### src/rtl/li_addi_sequencer.sv
// Multi-cycle FETCH/DECODE/EXEC/WB control sequencer for the 8-bit li/addi datapath.
// Optional feature macro: RETIRE_COUNT_EN (adds the retire_count output).
module li_addi_sequencer #(
   parameter int                  PC_WIDTH = 8,
   parameter logic [PC_WIDTH-1:0] RESET_PC = {PC_WIDTH{1'b0}}
) (
   input  logic                clk,
   input  logic                rst_n,
   input  logic                start,
   output logic                imem_req,
   output logic [PC_WIDTH-1:0] imem_addr,
   input  logic                imem_ready,
   input  logic [15:0]         imem_rdata,
   output logic                alu_src,
   output logic [1:0]          rs_addr,
   output logic [1:0]          rd_addr,
   output logic [7:0]          imm_data,
   output logic                reg_we,
   output logic                busy,
   output logic                halted
`ifdef RETIRE_COUNT_EN
   ,
   output logic [15:0]         retire_count
`endif
);

   typedef enum logic [2:0] {
      S_IDLE   = 3'd0,
      S_FETCH  = 3'd1,
      S_DECODE = 3'd2,
      S_EXEC   = 3'd3,
      S_WB     = 3'd4,
      S_HALT   = 3'd5
   } state_t;

   localparam logic [1:0]          OP_LI   = 2'b00;
   localparam logic [1:0]          OP_ADDI = 2'b01;
   localparam logic [1:0]          OP_HALT = 2'b11;
   localparam logic [PC_WIDTH-1:0] PC_ONE  = {{(PC_WIDTH-1){1'b0}}, 1'b1};

   state_t              r_state;
   logic [PC_WIDTH-1:0] r_pc;
   logic [15:0]         r_ir;
   logic                r_imem_req;
   logic                r_reg_we;
   logic                r_busy;
   logic                r_halted;
`ifdef RETIRE_COUNT_EN
   logic [15:0]         r_retire_count;
`endif

   logic [1:0] w_opcode;
   logic       w_writes;
   logic       w_unused_ir;

   assign w_opcode    = r_ir[15:14];
   assign w_writes    = (w_opcode == OP_LI) || (w_opcode == OP_ADDI);
   // ir[9:8] carries no meaning in this instruction format.
   assign w_unused_ir = &{1'b0, r_ir[9:8]};

   // Sequencer state, pc, instruction register and registered control outputs.
   always_ff @(posedge clk or negedge rst_n) begin
      if (!rst_n) begin
         r_state    <= S_IDLE;
         r_pc       <= RESET_PC;
         r_ir       <= 16'h0000;
         r_imem_req <= 1'b0;
         r_reg_we   <= 1'b0;
         r_busy     <= 1'b0;
         r_halted   <= 1'b0;
`ifdef RETIRE_COUNT_EN
         r_retire_count <= 16'h0000;
`endif
      end else begin
         case (r_state)
            S_IDLE, S_HALT: begin
               if (start) begin
                  r_state    <= S_FETCH;
                  r_pc       <= RESET_PC;
                  r_imem_req <= 1'b1;
                  r_busy     <= 1'b1;
                  r_halted   <= 1'b0;
`ifdef RETIRE_COUNT_EN
                  r_retire_count <= 16'h0000;
`endif
               end else begin
                  r_state <= r_state;
               end
            end
            S_FETCH: begin
               if (imem_ready) begin
                  r_ir       <= imem_rdata;
                  r_state    <= S_DECODE;
                  r_imem_req <= 1'b0;
               end else begin
                  r_state <= S_FETCH;
               end
            end
            S_DECODE: begin
               r_state <= S_EXEC;
            end
            S_EXEC: begin
               r_state  <= S_WB;
               r_reg_we <= w_writes;
            end
            S_WB: begin
               r_reg_we <= 1'b0;
               r_pc     <= r_pc + PC_ONE;
`ifdef RETIRE_COUNT_EN
               r_retire_count <= r_retire_count + 16'd1;
`endif
               if (w_opcode == OP_HALT) begin
                  r_state  <= S_HALT;
                  r_busy   <= 1'b0;
                  r_halted <= 1'b1;
               end else begin
                  r_state    <= S_FETCH;
                  r_imem_req <= 1'b1;
               end
            end
            default: begin
               r_state    <= S_IDLE;
               r_imem_req <= 1'b0;
               r_reg_we   <= 1'b0;
               r_busy     <= 1'b0;
               r_halted   <= 1'b0;
            end
         endcase
      end
   end

   assign imem_req  = r_imem_req;
   assign imem_addr = r_pc;
   assign reg_we    = r_reg_we;
   assign busy      = r_busy;
   assign halted    = r_halted;
   assign alu_src   = (w_opcode == OP_ADDI);
   assign rd_addr   = r_ir[13:12];
   assign rs_addr   = r_ir[11:10];
   assign imm_data  = r_ir[7:0];
`ifdef RETIRE_COUNT_EN
   assign retire_count = r_retire_count;
`endif

endmodule

### config.mk
export PLATFORM = ihp-sg13g2
export DESIGN_NAME = li_addi_sequencer
export DESIGN_NICKNAME = d
export VERILOG_FILES = /design/src/rtl/li_addi_sequencer.sv
export SDC_FILE = /design/constraint.sdc
export NUM_CORES = 1
export LEC_CHECK = 0
export BUFFER_PORTS_ARGS = -buffer_cell sg13g2_buf_1
export CAP_MARGIN = 20
export CORE_UTILIZATION = 25
export CTS_CLUSTER_DIAMETER = 60
export DETAILED_ROUTE_END_ITERATION = 8
export GPL_TIMING_DRIVEN = 0
export SLEW_MARGIN = 30
export SYNTH_ARGS = -nofsm -noshare
export SYNTH_HDL_FRONTEND = slang
export SYNTH_SLANG_ARGS = --single-unit
### constraint.sdc
create_clock -name clk -period 0.8 [get_ports clk]
set_input_delay 0.12 -clock clk [delete_from_list [all_inputs] [get_ports clk]]
set_output_delay 0.12 -clock clk [all_outputs]
set_load 0.02 [all_outputs]
### ihp-sg13g2_excerpts/config.mk
# From ihp-sg13g2/config.mk (excerpt)
# The design's config.mk overrides what is set with ?=.
export DONT_USE_CELLS += \
sg13g2_lgcp_1 \
sg13g2_sighold \
sg13g2_slgcp_1 \
sg13g2_dfrbp_2
export MIN_ROUTING_LAYER    ?= Metal2
export MAX_ROUTING_LAYER    ?= Metal5
### ihp-sg13g2_excerpts/tech.lef
# From ihp-sg13g2/lef/sg13g2_tech.lef (excerpt)
LAYER Metal2
  TYPE ROUTING ;
  DIRECTION VERTICAL ;
  PITCH 0.48 ;
  WIDTH 0.20 ;
END Metal2
LAYER Metal3
  TYPE ROUTING ;
  DIRECTION HORIZONTAL ;
  PITCH 0.42 ;
  WIDTH 0.20 ;
END Metal3
LAYER Metal4
  TYPE ROUTING ;
  DIRECTION VERTICAL ;
  PITCH 0.48 ;
  WIDTH 0.20 ;
END Metal4
LAYER Metal5
  TYPE ROUTING ;
  DIRECTION HORIZONTAL ;
  PITCH 0.42 ;
  WIDTH 0.20 ;
END Metal5
# From ihp-sg13g2/lef/sg13g2_stdcell.lef (excerpt)
SITE CoreSite
  CLASS CORE ;
  SIZE 0.48 BY 3.78 ;
END CoreSite
### ihp-sg13g2_excerpts/setRC.tcl
# From ihp-sg13g2/setRC.tcl (excerpt)
# kohm/um and pF/um, for estimates until the routed wires are extracted.
set_layer_rc -layer Metal2 -resistance 2.53519E-03 -capacitance 1.69121E-04
set_layer_rc -layer Metal3 -resistance 1.54329E-03 -capacitance 1.82832E-04
set_layer_rc -layer Metal4 -resistance 6.31424E-04 -capacitance 1.66454E-04
set_layer_rc -layer Metal5 -resistance 6.84051E-04 -capacitance 8.57431E-05
set_wire_rc -signal -resistance 2.07259E-03 -capacitance 1.73072E-04
set_wire_rc -clock -resistance 2.48603E-03 -capacitance 1.44812E-04
### ihp-sg13g2_excerpts/cells.lib
/* Excerpt of the cell library that the flow read, with its values unchanged. It holds, for a
   selection of cell families, the type with the most instances after synthesis of run 1. It also
   covers part of the worst setup path after synthesis of run 1. Some of that path's arcs have their
   delay table, with only the index points near the path's slews and loads. Where several tables fit
   an arc's edges, the slowest sets its delay; tables that set no delay on this path are left out.
   Everything else is left out. */
/* ihp-sg13g2/lib/sg13g2_stdcell_typ_1p20V_25C.lib */
library (sg13g2_stdcell_typ_1p20V_25C) {
  delay_model : table_lookup;
  capacitive_load_unit (1,pf);
  leakage_power_unit : "1pW";
  time_unit : "1ns";
  voltage_unit : "1V";
  input_threshold_pct_fall : 50;
  input_threshold_pct_rise : 50;
  nom_temperature : 25;
  nom_voltage : 1.2;
  output_threshold_pct_fall : 50;
  output_threshold_pct_rise : 50;
  slew_lower_threshold_pct_fall : 20;
  slew_lower_threshold_pct_rise : 20;
  slew_upper_threshold_pct_fall : 80;
  slew_upper_threshold_pct_rise : 80;
  operating_conditions (sg13g2_stdcell_typ_1p20V_25C) {
    process : 1;
    temperature : 25;
    voltage : 1.2;
  }
  lu_table_template (TIMING_DELAY_7x7ds1) {
    variable_1 : input_net_transition;
    variable_2 : total_output_net_capacitance;
  }
  cell (sg13g2_a21oi_1) {
    area : 9.072;
    cell_leakage_power : 114.477;
    pin (Y) {
      direction : "output";
      function : "!((A1*A2)+B1)";
      max_capacitance : 0.3;
    }
    pin (A1) {
      direction : "input";
      capacitance : 0.00301392;
    }
    pin (A2) {
      direction : "input";
      capacitance : 0.00304949;
    }
    pin (B1) {
      direction : "input";
      capacitance : 0.00287829;
    }
  }
  cell (sg13g2_and3_1) {
    area : 12.7008;
    pin (X) {
      direction : "output";
      function : "(A*B*C)";
      max_capacitance : 0.3;
      timing () {
        related_pin : "C";
        timing_sense : positive_unate;
        timing_type : combinational;
        cell_rise (TIMING_DELAY_7x7ds1) {
          index_1 ("0.0186, 0.0966");
          index_2 ("0.001, 0.0234, 0.039");
          values ( \
            "0.102966, 0.178324, 0.22243", \
            "0.132, 0.208011, 0.252019" \
          );
        }
      }
    }
    pin (A) {
      direction : "input";
      capacitance : 0.00253572;
    }
    pin (B) {
      direction : "input";
      capacitance : 0.00251441;
    }
    pin (C) {
      direction : "input";
      capacitance : 0.00252248;
    }
  }
  cell (sg13g2_buf_1) {
    area : 7.2576;
    cell_leakage_power : 110.317;
    pin (X) {
      direction : "output";
      function : "A";
      max_capacitance : 0.3;
    }
    pin (A) {
      direction : "input";
      capacitance : 0.00226339;
    }
  }
  cell (sg13g2_buf_8) {
    area : 23.5872;
    pin (X) {
      direction : "output";
      function : "A";
      max_capacitance : 2.4;
      timing () {
        related_pin : "A";
        timing_sense : positive_unate;
        timing_type : combinational;
        cell_rise (TIMING_DELAY_7x7ds1) {
          index_1 ("0.0186, 0.0966");
          index_2 ("0.001, 0.1872, 0.312");
          values ( \
            "0.0558704, 0.128711, 0.172578", \
            "0.0936785, 0.167695, 0.211413" \
          );
        }
      }
    }
    pin (A) {
      direction : "input";
      capacitance : 0.00856578;
    }
  }
  cell (sg13g2_dfrbpq_1) {
    area : 48.9888;
    cell_leakage_power : 510.516;
    pin (Q) {
      direction : "output";
      function : "IQ";
      max_capacitance : 0.3;
      timing () {
        related_pin : "CLK";
        timing_sense : non_unate;
        timing_type : rising_edge;
        cell_rise (TIMING_DELAY_7x7ds1) {
          index_1 ("0.0186, 0.0966");
          index_2 ("0.039, 0.0648");
          values ( \
            "0.264872, 0.336742", \
            "0.303134, 0.374646" \
          );
        }
      }
    }
    pin (CLK) {
      direction : "input";
      capacitance : 0.00276968;
    }
    pin (D) {
      direction : "input";
      capacitance : 0.00141962;
    }
    pin (RESET_B) {
      direction : "input";
      capacitance : 0.00508666;
    }
    ff (IQ,IQN) {
      clear : "RESET_B'";
      clocked_on : "CLK";
      next_state : "D";
    }
  }
  cell (sg13g2_inv_1) {
    area : 5.4432;
    cell_leakage_power : 63.0032;
    pin (Y) {
      direction : "output";
      function : "!(A)";
      max_capacitance : 0.3;
    }
    pin (A) {
      direction : "input";
      capacitance : 0.00286745;
    }
  }
  cell (sg13g2_mux2_1) {
    area : 18.144;
    cell_leakage_power : 246.339;
    pin (X) {
      direction : "output";
      function : "(!S*A0)+(S*A1)";
      max_capacitance : 0.3;
    }
    pin (A0) {
      direction : "input";
      capacitance : 0.00278055;
    }
    pin (A1) {
      direction : "input";
      capacitance : 0.00288461;
    }
    pin (S) {
      direction : "input";
      capacitance : 0.00505031;
    }
  }
  cell (sg13g2_o21ai_1) {
    area : 9.072;
    pin (Y) {
      direction : "output";
      function : "!((A1+A2)*B1)";
      max_capacitance : 0.3;
      timing () {
        related_pin : "B1";
        timing_sense : negative_unate;
        timing_type : combinational;
        when : "(!A1 * A2)";
        cell_rise (TIMING_DELAY_7x7ds1) {
          index_1 ("0.0186, 0.0966");
          index_2 ("0.001, 0.0234, 0.039");
          values ( \
            "0.0262113, 0.103863, 0.156151", \
            "0.049992, 0.147256, 0.200681" \
          );
        }
      }
    }
    pin (A1) {
      direction : "input";
      capacitance : 0.00337155;
    }
    pin (A2) {
      direction : "input";
      capacitance : 0.0033406;
    }
    pin (B1) {
      direction : "input";
      capacitance : 0.00320963;
    }
  }
}
Word-level counts from Yosys, hierarchy flattened. Index checks and enable logic that the tools add are counted.

Register bits after elaboration: 31. Input bits: 20. Output and inout port bits: 25. Logic and storage cells: 49.

$add $sub $neg: 1. Equal/unequal tests: 11. Muxes and demuxes: 16. Bitwise operators: 2. Reduce and logical (&&, ||, !) cells: 12.

Operators by type and width (number): $pmux 8 s2 (1); $pmux 3 s5 (1); $add 8x1->8 const B (1); $mux 8 (1); $ne 2x2->1 const B (4); $eq 3x2->1 const B (2); $eq 3x3->1 const B (2); $mux 1 (6); $mux 3 (2); $pmux 1 s3 (2); $pmux 1 s4 (1); $reduce_and 2->1 (2); $reduce_and 4->1 (1); $reduce_or 2->1 (2); $reduce_or 4->1 (1); $eq 3x1->1 const B (1); $logic_not 3->1 (1); $reduce_and 3->1 (1); $reduce_or 3->1 (1); $eq 2x1->1 const B (1); $eq 2x2->1 const B (1); $logic_not 2->1 (1); $mux 2 (1); $not 1->1 (2); 3 further kinds (3).

Logic depth before layout (Yosys ltp). Gate-level depths: netlist of run 1.

Depth in word-level cells: 4. Gate-level depth with buffers: 6. Depth with buffers taken out: 4.

Worst setup path before layout of run 1. No wires, ideal clock.

Path kind: flip-flop to flip-flop. Start: reg r_pc[0], in the netlist imem_addr[0]. End: reg r_pc[7], in the netlist imem_addr[7]. Setup time: 0.127 ns. Arrival time: 0.819 ns. Data required time: 0.673 ns. Setup slack: -0.147 ns. Cell stages (with the launch flop): 6. Buffers on the path: 1. Period minus slack after synthesis: 0.947 ns. Cells stage by stage: dfrbpq_1 and4_1 buf_8 and3_1 nand4_1 o21ai_1.

Cells in the longest elaborated chain, start to end: 2.

RTL lines: start, declared (RTL line 42) `logic [PC_WIDTH-1:0] r_pc;`; start signal, assigned (RTL line 108) `r_pc <= r_pc + PC_ONE;`; $add 8x1->8 (RTL line 108); $pmux 8 s2 (RTL line 75) `case (r_state)`.

Every way passes these cells. A chain may end at the register's enable or synchronous reset.

Final worst setup path of run 1.
Start: reg r_state[2]. End: reg r_imem_req, in the netlist imem_req.

Cells in the longest elaborated chain, start to end: 4. Elaborated cells between the ends (all ways): 14. Those cells by class: eq/ne: 8; mux: 1; bitwise: 1; reduce/logical: 4.

RTL lines: start, declared (RTL line 41) `state_t r_state;`; start signal, assigned (RTL line 87) `r_state <= r_state;`; $eq 3x3->1 (tied with other cells) (RTL line 75); $reduce_or 2->1 (on tied branches); $ne 2x2->1 (no source line) or $not 1->1 (tied branches); $reduce_and 4->1 (no source line); end signal, assigned (RTL line 67) `r_imem_req <= 1'b0;`; end signal, assigned (RTL line 80) `r_imem_req <= 1'b1;`; end signal, assigned (RTL line 94) `r_imem_req <= 1'b0;`; end, declared (RTL line 44) `logic r_imem_req;`.

Several ways; a longest one is shown, not always the timed one.

Use of the excerpt's cells after synthesis of run 1.
Instances and area: dfrbpq_1 (number 29, area 1420.7 um2); mux2_1 (number 18, area 326.6 um2); a21oi_1 (number 15, area 136.1 um2); buf_1 (number 12, area 87.1 um2); inv_1 (number 10, area 54.4 um2); o21ai_1 (number 8, area 72.6 um2); buf_8 (number 3, area 70.8 um2); and3_1 (number 1, area 12.7 um2); other types (17) (number 49, area 478.8 um2); all cells (number 145, area 2659.7 um2).

Worst setup path after synthesis of run 1, arc by arc. No wires, ideal clock.

Path kind: flip-flop to flip-flop. Clock arrival at the launching flip-flop: 0.0000 ns.

Arc by arc: dfrbpq_1 (pins CLK -> Q, edge in and out rise -> rise, input transition 0.0000 ns, fanout 7, output load 0.0391 pF, cell delay 0.2561 ns); and4_1 (pins A -> X, edge in and out rise -> rise, input transition 0.1661 ns, fanout 1, output load 0.0087 pF, cell delay 0.1950 ns); buf_8 (pins A -> X, edge in and out rise -> rise, input transition 0.0630 ns, fanout 7, output load 0.0210 pF, cell delay 0.0853 ns); and3_1 (pins C -> X, edge in and out rise -> rise, input transition 0.0260 ns, fanout 2, output load 0.0062 pF, cell delay 0.1233 ns); nand4_1 (pins D -> Y, edge in and out rise -> fall, input transition 0.0481 ns, fanout 1, output load 0.0031 pF, cell delay 0.1097 ns); o21ai_1 (pins B1 -> Y, edge in and out fall -> rise, input transition 0.0905 ns, fanout 1, output load 0.0014 pF, cell delay 0.0499 ns).

Arrival time: 0.8193 ns. Data required time: 0.6725 ns. Setup slack: -0.1468 ns.

==> results.txt, run 1 <==
area of the multi-input gates - 985 sq um
FILL cells - 652
CP most frequent cell - buf_16
H-tree lvl count - 3
WP data required - 0.90 ns
Slew HR - 90.0%
initial drt markers - 68
Ports - 45
Peak VDD IR - 0.0105 V
1st-pass router iterations - 3
storage element area - 0.00144 sq mm
DRC Markers - 0
startpoint class of the critical path - register
PortBufs - 42
Metal4 wire len - 0 um
final setup violation count - 26
nets - 238
final wirelength - 5.31 mm
chip width - 138 um
Synth warnings - 1
commonest non-fill, non-tap cell in the layout - buf_1
CTS tree - done
clk_skew - 0.00842 ns
Pleak - 432 nW
Synth Instances - 145
DP HPWL - 3.97 mm
Critical Path AT - 1.04 ns
Wirelength per Cell - 23.8 um
Skew-Pair Late Insertion Delay - 0.22 ns
Root Buffer - buf_4
max-fanout violation count - 0
failing checks - negative setup slack
post-synthesis sequential area ratio - 53.4%
via count - 1164
crit-path max FO - 6
Critical Path Max Stage Delay - 0.20 ns
CORE AREA - 0.0101 sq mm
RSZ-0062 raised after global routing - true
GRT overflow - 0
die area - 0.0191 sq mm
Total GRT Usage - 4.12%
Well-Tap Cells - 0
final hold violation count - 0
Setup WS post-layout - -0.140 ns
Worst-Margin Slew - 0.252 ns
initial antenna violation count - 0
syn_nets - 165
die height - 138 um
share of cells above drive strength 1 - 20.2%
Mapped Avg Cell Area - 18.3 sq um
row cnt - 26
critical path endpoint category - register
Pins Over Slew Limit - 0
first-pass GRT wire length - 8.56 mm
vias in the first global route - 1301
fmax - 1060 MHz
Post-Syn Area - 0.00266 sq mm
WL Metal2 - 2.90 mm
non-filler cells in the finished layout - 223
area grow syn2layout - 32.4%
clk buf depth - 2
status - complete, but fails checks
min Tclk post-route - 0.940 ns
min-delay worst type - in -> reg
largest net degree at the start of global routing - 9
CTS Sinks - 29
most frequent cells in the layout - buf_1 (67), dfrbpq_1 (20), mux2_1 (18)
post-route ant nets - 0
Post-Place Cells - 197
Initial Utilization - 26.3%
Tcrit/Tclk final - 118%
number of buffers created by CTS - 9
crit-path cells - buf_8 > buf_16 > buf_2 > buf_16 > mux2_1 > a21oi_2 > o21ai_1
Reg clk slew, reported paths - 0.04 ns
P per Cell Area - 1770 mW/mm^2
Placer Congestion - 0.531
Total Power - 6.22 mW
Crit Path Class - reg -> reg
Fin Setup TNS - -2.47 ns
WL Metal3 - 2.41 mm
max-cap violation count - 0
Ant. Diodes - 0
Critical-path top delay cell - dfrbpq_2
routed vias/inst - 5.22
#FFs+latches synth - 29
library cells used by synthesis - 25
[timing repair]
item                       4_1_cts  5_1_grt
gates resized for setup         24       11
setup buffers                    8        2
hold buffers                     0        0
pin swaps                        9        7
setup endpoints to repair       23       37
[synth_stat cells, drive strengths merged]
cell    count  area [sq um]
a21oi      15           136
a221oi      1          14.5
a22oi       6          65.1
and3        1          12.7
and4        1          14.5
buf        20           214
dfrbpq     29          1420
inv        11          61.7
mux2       18           327
nand2       6          43.5
nand2b      5          45.4
nand3       5          45.4
nand3b      1          12.7
nand4       3          32.7
nor2        7          54.4
nor2b       5          49.0
o21ai       8          72.6
or2         1          9.07
xnor2       2          29.0
[flip-flops by register name, indices dropped and copies added (netlist names)]
signal / flops
imem_req: 1
r_ir: 14
halted: 1
busy: 1
reg_we: 1
r_state: 3
imem_addr: 8
[final timing paths]
check,from,to,slack (ns),cells past startpoint
worst min-delay path,imem_rdata[2],r_ir[2],0.08,2
max in group asynchronous,rst_n,r_ir[5],0.11,4
worst max register to register,r_state[2],imem_req,-0.14,7
min in group asynchronous,rst_n,r_ir[6],0.23,2
worst max-delay path,r_state[2],imem_req,-0.14,7
worst min register to register,imem_addr[7],imem_addr[7],0.31,2
[metal layers]
metal	global-route usage, %	share of wire (%)
Metal5	0	0
Metal3	6.62	45
Metal4	0	0
Metal2	10.3	55
[per-stage QoR]
step	area, sq um	util (%)	hold slack (ns)	worst slack, ns
3_3_place_gp	2970	29.5	0.295	-0.300
3_5_place_dp	3050	30.2	0.301	-0.286
2_1_floorplan	2670	-	0.217	-0.0915
6_report	3520	34.9	0.0796	-0.140
4_1_cts	3450	34.1	0.0645	-0.139
5_1_grt	3520	34.9	0.0554	-0.225
[worst max-delay path: cells and delay by family, from the launching register on]
| family | cells | cell delay [ns] |
|---|---|---|
| flops | 1 | 0.20 |
| buf+inv | 4 | 0.32 |
| mux | 1 | 0.14 |
| compound gates | 2 | 0.16 |
[area by class of cell]
type	instances	area share, %
Buffer	20	6.49
Clock inverter	3	0.464
Inverter	11	1.75
Multi-Input combinational cell	85	28.0
Sequential cell	29	40.8
Timing Repair Buffer	62	18.0
Clock buffer	13	4.53
[report_power, final]
group / internal (mW) / switching, mW
clock: 0.478 / 0.391
combinational: 1.25 / 1.06
sequential: 2.77 / 0.268
[logic make-up after synthesis]
family	after synthesis	synth area share, %
AOI/OAI and AO/OA	30	10.8
xor gates and xnor gates	2	1.09
buffers and inverters	31	10.4
DFF	29	53.4
muxes	18	12.3
and+or+nand+nor	35	12.0
Power figures use the tool's default switching activity.
==> run 2, diff against run 1 <==
RECOVER_POWER = 50   (was not set)
REMOVE_ABC_BUFFERS = 1   (was not set)
==> run 2 against run 1 <==
The flow still finishes with violations (negative setup slack). Highest routed layer is now Metal4. Largest power group unchanged. Die area unchanged. Register-to-register slack is essentially flat. First-iteration DRC count fell by 15%. Clock skew is 0.0011 ns lower. Final cell count fell by 8.1%. Worst setup slack worse by 0.0012 ns. Worst hold slack better by 0.0030 ns.
==> results.txt, run 2 (synthesized netlist as in run 1, its figures left out) <==
Area after DPL - 0.00286 sq mm (-6.1%)
post-route ant nets - 0 (unchanged)
final setup violation count - 25 (-3.8%)
Critical Path Max Stage Delay - 0.21 ns (about the same)
Critical-path top delay cell - dfrbpq_2
row cnt - 26 (unchanged)
final hold violation count - 0 (unchanged)
Ant. Diodes - 0 (unchanged)
min Tclk post-route - 0.941 ns (+0.00119 ns)
most frequent cells in the layout - buf_1 (52), dfrbpq_1 (23), mux2_1 (18)
CTS Hold Buffers Added - 0 (unchanged)
Slew HR - 90.0% (about the same)
post-route design area - 0.00335 sq mm (-4.9%)
Wirelength per Cell - 25.7 um (+7.8%)
largest net degree at the start of global routing - 9 (unchanged)
initial antenna violation count - 0 (unchanged)
Well-Tap Cells - 0 (unchanged)
Placer Congestion - 0.486 (-8.4%)
max-cap violation count - 0 (unchanged)
Setup WS post-layout - -0.141 ns (-0.00120 ns)
RSZ-0062 raised after global routing - true
register-to-register setup slack - -0.14 ns (about the same)
family with the most delay on the worst path - buffers and inverters
DRC Markers - 0 (unchanged)
die height - 138 um (unchanged)
clk_skew - 0.00730 ns (-0.00111 ns)
DP HPWL - 3.83 mm (-3.6%)
CTS tree - done
CORE AREA - 0.0101 sq mm (unchanged)
Pins Over Slew Limit - 0 (unchanged)
share of cells above drive strength 1 - 22.4% (+2.3 points)
P per Cell Area - 1790 mW/mm^2 (+1.6%)
Worst-Margin Slew - 0.252 ns (-0.000391 ns)
via count - 1149 (-1.3%)
fmax - 1060 MHz (-0.13%)
initial drt markers - 58 (-15%)
H-tree lvl count - 3 (unchanged)
1st-pass router iterations - 4 (+1)
worst reg2reg path endpoint - r_ir[1]
Crit Path Class - reg -> reg
RR Startpoint - r_state[0]
PortBufs - 42 (unchanged)
buffers plus inverters on the worst setup path - 3 (-1)
Tcrit/Tclk final - 118% (+0.15 points)
crit-path cells - buf_8 > nor2b_2 > nand3b_1 > buf_4 > buf_16 > mux2_1
area grow syn2layout - 25.9%
max reg flops - 14 (unchanged)
CTS Sinks - 29 (unchanged)
vias in the first global route - 1226 (-5.8%)
first-pass GRT wire length - 8.44 mm (-1.4%)
Skew-Pair Late Insertion Delay - 0.23 ns (about the same)
Crit. Startpoint - r_state[0]
Pleak - 440 nW (+1.7%)
chip width - 138 um (unchanged)
pre-CTS WS - -0.406 ns (-0.120 ns)
Peak VDD IR - 0.00960 V (-9.0%)
Reg clk slew, reported paths - 0.04 ns (about the same)
utilization after layout - 33.2% (-1.7 points)
number of buffers created by CTS - 9 (unchanged)
status - complete, but fails checks
GRT overflow - 0 (unchanged)
max-fanout violation count - 0 (unchanged)
Initial Utilization - 26.3% (unchanged)
WP data required - 0.90 ns (about the same)
final wirelength - 5.26 mm (-0.92%)
area of the multi-input gates - 0.00101 sq mm (+2.9%)
critical path endpoint category - register
FILL cells - 663 (+1.7%)
commonest non-fill, non-tap cell in the layout - buf_1
failing checks - negative setup slack
hold_ws - 0.0825 ns (+0.00297 ns)
storage element area - 0.00143 sq mm (-0.38%)
Ports - 45 (unchanged)
startpoint class of the critical path - register
Root Buffer - buf_4
Crit. path cell count - 6 (-1)
min-delay worst type - in -> reg
clk buf depth - 2 (unchanged)
nets - 224 (-5.9%)
die area - 0.0191 sq mm (unchanged)
Biggest register - r_ir
Total GRT Usage - 4.19% (+0.073 points)
R2R cell count - 6 (-1)
crit-path max FO - 8 (+2)
Critical Path AT - 1.04 ns (about the same)
routed vias/inst - 5.60 (+7.4%)
CP endpoint - r_ir[1]
run 2: changes by cell type in the layout (fill, tap and decap cells not counted), moves of 2 or more:
cell / before / now
buf_4: 13 / 11
dfrbpq_2: 9 / 6
buf_1: 67 / 52
dfrbpq_1: 20 / 23
a21oi_1: 13 / 8
a21oi_2: 2 / 7
run 2: how the worst min path moves through the flow:
stage,start,endpoint,slack [ns],depth (start not counted)
2_1_floorplan,rst_n,busy,0.22,0
3_3_place_gp,imem_addr[7],imem_addr[7],0.30,2
3_5_place_dp,imem_addr[7],imem_addr[7],0.30,2
4_1_cts,imem_rdata[10],r_ir[10],0.07,2
5_1_grt,imem_rdata[10],r_ir[10],0.05,2
6_report,imem_rdata[10],r_ir[10],0.08,2
run 2: cell type report:
| cell class | instances | area share [%] |
|---|---|---|
| multi-input cells | 85 | 30.3 |
| clock inverters | 3 | 0.488 |
| repair buffers | 68 | 20.7 |
| flip-flops and latches | 29 | 42.7 |
| inverters | 11 | 1.90 |
| clock buffers | 9 | 3.90 |
run 2: routing by layer:
layer / wire length, um / track usage (%) / vias up
Metal5: 0 / 0 / -
Metal4: 75 / 0 / 0
Metal3: 2280 / 6.55 / 21
Metal2: 2900 / 10.7 / 503
Metal1: - / - / 625
run 2: through the flow:
step           cells  power, mW  TNS, ns
2_1_floorplan    125       4.11    -7.10
3_3_place_gp     167       4.61   -21.41
3_5_place_dp     182       4.71    -9.40
4_1_cts          205       5.97    -2.38
5_1_grt          205       6.37    -4.08
6_report         205       6.01    -2.48
run 2: what timing repair did:
action | in CTS | in global routing
pin swaps | 12 | 7
cloned | 0 | 0
gates resized for setup | 32 | 13
endpoints found under the setup margin | 26 | 38
endpoints found under the hold margin | 0 | 0
setup buffers | 13 | 2
run 2: power breakdown:
group	total, mW	internal (mW)	switching, mW
registers	3.02	2.76	0.254
logic	2.20	1.14	1.06
clock network	0.792	0.421	0.370
total	6.01	4.32	1.69
==> run 3, diff against run 2 <==
ABC_AREA = 1   (was not set)
==> run 3 against run 2 <==
The run still ends with negative setup slack unresolved. Final cell count is 5.4% higher. Power down 4.8%. Synthesized cell count fell by 4.8%. Clock power is 2% lower. Worst hold slack got worse by 0.012 ns. Final area is 1.3% lower. Count of clock-buffer cells in the layout stayed put. Sequential power shrank 3%. Non-clock buffer count is 12 higher. Sequential cell count did not move. Utilization is 2.4 points higher. Register-to-register slack is essentially flat. Critical path type unchanged. Largest cell class unchanged.
==> results.txt, run 3 <==
routed vias/inst - 5.31 (-5.2%)
largest area contributor in the netlist - dfrbpq_1
multiplexer share of the synthesized area - 9.64% (-2.6 points)
crit-path cells - inv_4 > o21ai_1 > nand2_2 > nor2_2 > nor2_2 > nand2_2 > nand2_2 > o21ai_1
register-to-register setup slack - -0.15 ns (about the same)
Critical-path top delay cell - dfrbpq_2
DP HPWL - 3.55 mm (-7.2%)
vias in the first global route - 1207 (-1.5%)
Worst-Margin Slew - 0.234 ns (-0.0180 ns)
largest net degree at the start of global routing - 9 (unchanged)
max-fanout violation count - 0 (unchanged)
GRT overflow - 0 (unchanged)
pre-CTS WS - -0.439 ns (-0.0328 ns)
Placer Congestion - 0.517 (+6.4%)
CP most frequent cell - nand2_2
area grow syn2layout - 35.1%
Pins Over Slew Limit - 0 (unchanged)
CTS tree - done
initial drt markers - 42 (-28%)
initial antenna violation count - 0 (unchanged)
Crit. Startpoint - r_state[0]
via count - 1148 (-0.087%)
max-cap violation count - 0 (unchanged)
Root Buffer - buf_4
Critical Path Max Stage Delay - 0.22 ns (about the same)
crit-path max FO - 4 (-4)
CORE AREA - 0.00930 sq mm (-7.9%)
Synth warnings - 1 (unchanged)
Reg clk slew, reported paths - 0.04 ns (about the same)
hold_ws - 0.0706 ns (-0.0120 ns)
die height - 134 um (-3.0%)
Slew HR - 90.7% (+0.72 points)
fmax - 1060 MHz (-0.47%)
startpoint class of the critical path - register
PortBufs - 42 (unchanged)
worst reg2reg path endpoint - imem_req
non-filler cells in the finished layout - 216 (+5.4%)
die area - 0.0179 sq mm (-6.0%)
clk buf depth - 2 (unchanged)
min-delay worst type - in -> reg
final setup violation count - 28 (+12%)
Hold Path Cell Cnt - 3 (+1)
Peak VDD IR - 0.0150 V (+56%)
number of buffers created by CTS - 9 (unchanged)
Crit Path Class - reg -> reg
Critical Path AT - 1.04 ns (about the same)
Initial Utilization - 26.3% (about the same)
min Tclk post-route - 0.946 ns (+0.00441 ns)
first-pass GRT wire length - 7.57 mm (-10%)
final hold violation count - 0 (unchanged)
top-count cell post-synth - dfrbpq_1
Total Power - 5.72 mW (-4.8%)
nets - 235 (+4.9%)
Wirelength per Cell - 23.1 um (-9.9%)
P per Cell Area - 1730 mW/mm^2 (-3.5%)
Setup WS post-layout - -0.146 ns (-0.00441 ns)
dominant cells by area after synthesis - dfrbpq_1 (58%), mux2_1 (9.6%), nand2_1 (5.9%)
clk_skew - 0.00561 ns (-0.00169 ns)
RSZ-0062 raised after global routing - true
max reg flops - 14 (unchanged)
Synth Instances - 138 (-4.8%)
Compound-Gate Fraction of Synth Area - 6.82% (-4.0 points)
Post-Place Cells - 174 (-4.4%)
critical path endpoint category - register
Total GRT Usage - 4.02% (-0.17 points)
Fin Setup TNS - -2.67 ns (-0.192 ns)
commonest non-fill, non-tap cell in the layout - buf_1
WP data required - 0.89 ns (about the same)
#FFs+latches synth - 29 (unchanged)
Primary FF master, synth - dfrbpq_1
Mapped Avg Cell Area - 17.7 sq um (-3.3%)
post-route ant nets - 0 (unchanged)
buffers plus inverters on the worst setup path - 1 (-2)
simple-gate portion of the synthesized area - 16.9% (+4.9 points)
Hold Startpoint - imem_rdata[14]
DRC Markers - 0 (unchanged)
CTS Sinks - 29 (unchanged)
post-synthesis sequential area ratio - 58.0% (+4.6 points)
Biggest register - r_ir
chip width - 134 um (-3.0%)
Pleak - 392 nW (-11%)
final wirelength - 5.00 mm (-5.0%)
row cnt - 25 (-3.8%)
Ant. Diodes - 0 (unchanged)
Skew-Pair Late Insertion Delay - 0.22 ns (about the same)
1st-pass router iterations - 4 (unchanged)
H-tree lvl count - 3 (unchanged)
library cells used by synthesis - 19 (-24%)
Well-Tap Cells - 0 (unchanged)
RR Startpoint - r_state[0]
share of cells above drive strength 1 - 25.0% (+2.6 points)
Ports - 45 (unchanged)
Tcrit/Tclk final - 118% (+0.55 points)
Worst Hold Path EP - r_ir[14]
Post-Syn Area - 0.00245 sq mm (-8.0%)
R2R cell count - 8 (+2)
largest family of logic cells by synthesized area - simple AND/OR/NAND/NOR gates
family with the most delay on the worst path - simple AND/OR/NAND/NOR gates
xor and xnor fraction of the mapped netlist area - 0% (-1.1 points)
failing checks - negative setup slack
most frequent cells in the layout - buf_1 (68), dfrbpq_1 (24), nand2_2 (14)
Commonest cells post-synth - dfrbpq_1 (29), nand2_1 (20), inv_1 (13), mux2_1 (13)
area share of the largest cell type after synthesis - 58.0% (+4.6 points)
status - complete, but fails checks
-- run 3: cell count changes in the layout (fill, tap and decap cells not counted), sizes merged, moves of 5 or more --
| cell | before | now |
|---|---|---|
| nand2 | 6 | 24 |
| mux2 | 18 | 13 |
| a21oi | 15 | 4 |
| buf | 77 | 89 |
| nor2b | 5 | 0 |
-- run 3: worst max path at each step --
stage                        end  slack, ns  cells past startpoint
finish                  imem_req      -0.15                      8
global route            imem_req      -0.19                      8
CTS                 imem_addr[7]      -0.11                      7
detailed placement      r_ir[12]      -0.44                      6
global placement    imem_addr[7]      -0.33                      7
floorplan           imem_addr[7]      -0.19                      7
-- run 3: what timing repair did --
action                                  CTS  global route
hold buffers                              0             0
pin swaps                                11            18
endpoints found under the setup margin   27            31
gates resized for setup                  29            20
setup buffers                            23            10
-- run 3: logic make-up (layout without fill, tap and decap cells) --
kind of cell    after synthesis  count (layout)
mux                          13              13
flops                        29              29
compound gates               18              18
simple gates                 49              49
buf+inv                      29             107
-- run 3: worst register-to-register path: stages, from the launching register on --
cell	delay, ns
dfrbpq_2	0.22
inv_4	0.04
o21ai_1	0.16
nand2_2	0.09
nor2_2	0.13
nor2_2	0.07
nand2_2	0.05
nand2_2	0.04
o21ai_1	0.03
-- run 3: metal layers --
| metal | global-route usage, % | vias to the layer above | wire, um |
|---|---|---|---|
| Metal5 | 0 | - | 0 |
| Metal4 | 0 | 0 | 110 |
| Metal3 | 6.15 | 25 | 2140 |
| Metal2 | 10.4 | 504 | 2740 |
| Metal1 | - | 619 | - |
-- run 3: cell type report --
type                    count  area, sq um
clock buffers               9          131
clock inverters             3         16.3
fillers                   601         5990
inverters                  15         98.0
multi-input cells          80          884
flip-flops and latches     29         1430
repair buffers             80          748
-- run 3: stage by stage --
| stage | cell area, sq um | util [%] |
|---|---|---|
| after detailed placement | 2690 | 28.9 |
| after global placement | 2630 | 28.3 |
| after CTS | 3180 | 34.2 |
| after floorplan | 2320 | - |
| final | 3310 | 35.6 |
| after global routing | 3310 | 35.6 |
-- run 3: power by group --
group / switching (mW) / internal, mW / total [mW]
Clock: 0.352 / 0.421 / 0.774
Sequential: 0.212 / 2.73 / 2.94
Combinational: 1.02 / 0.982 / 2.00
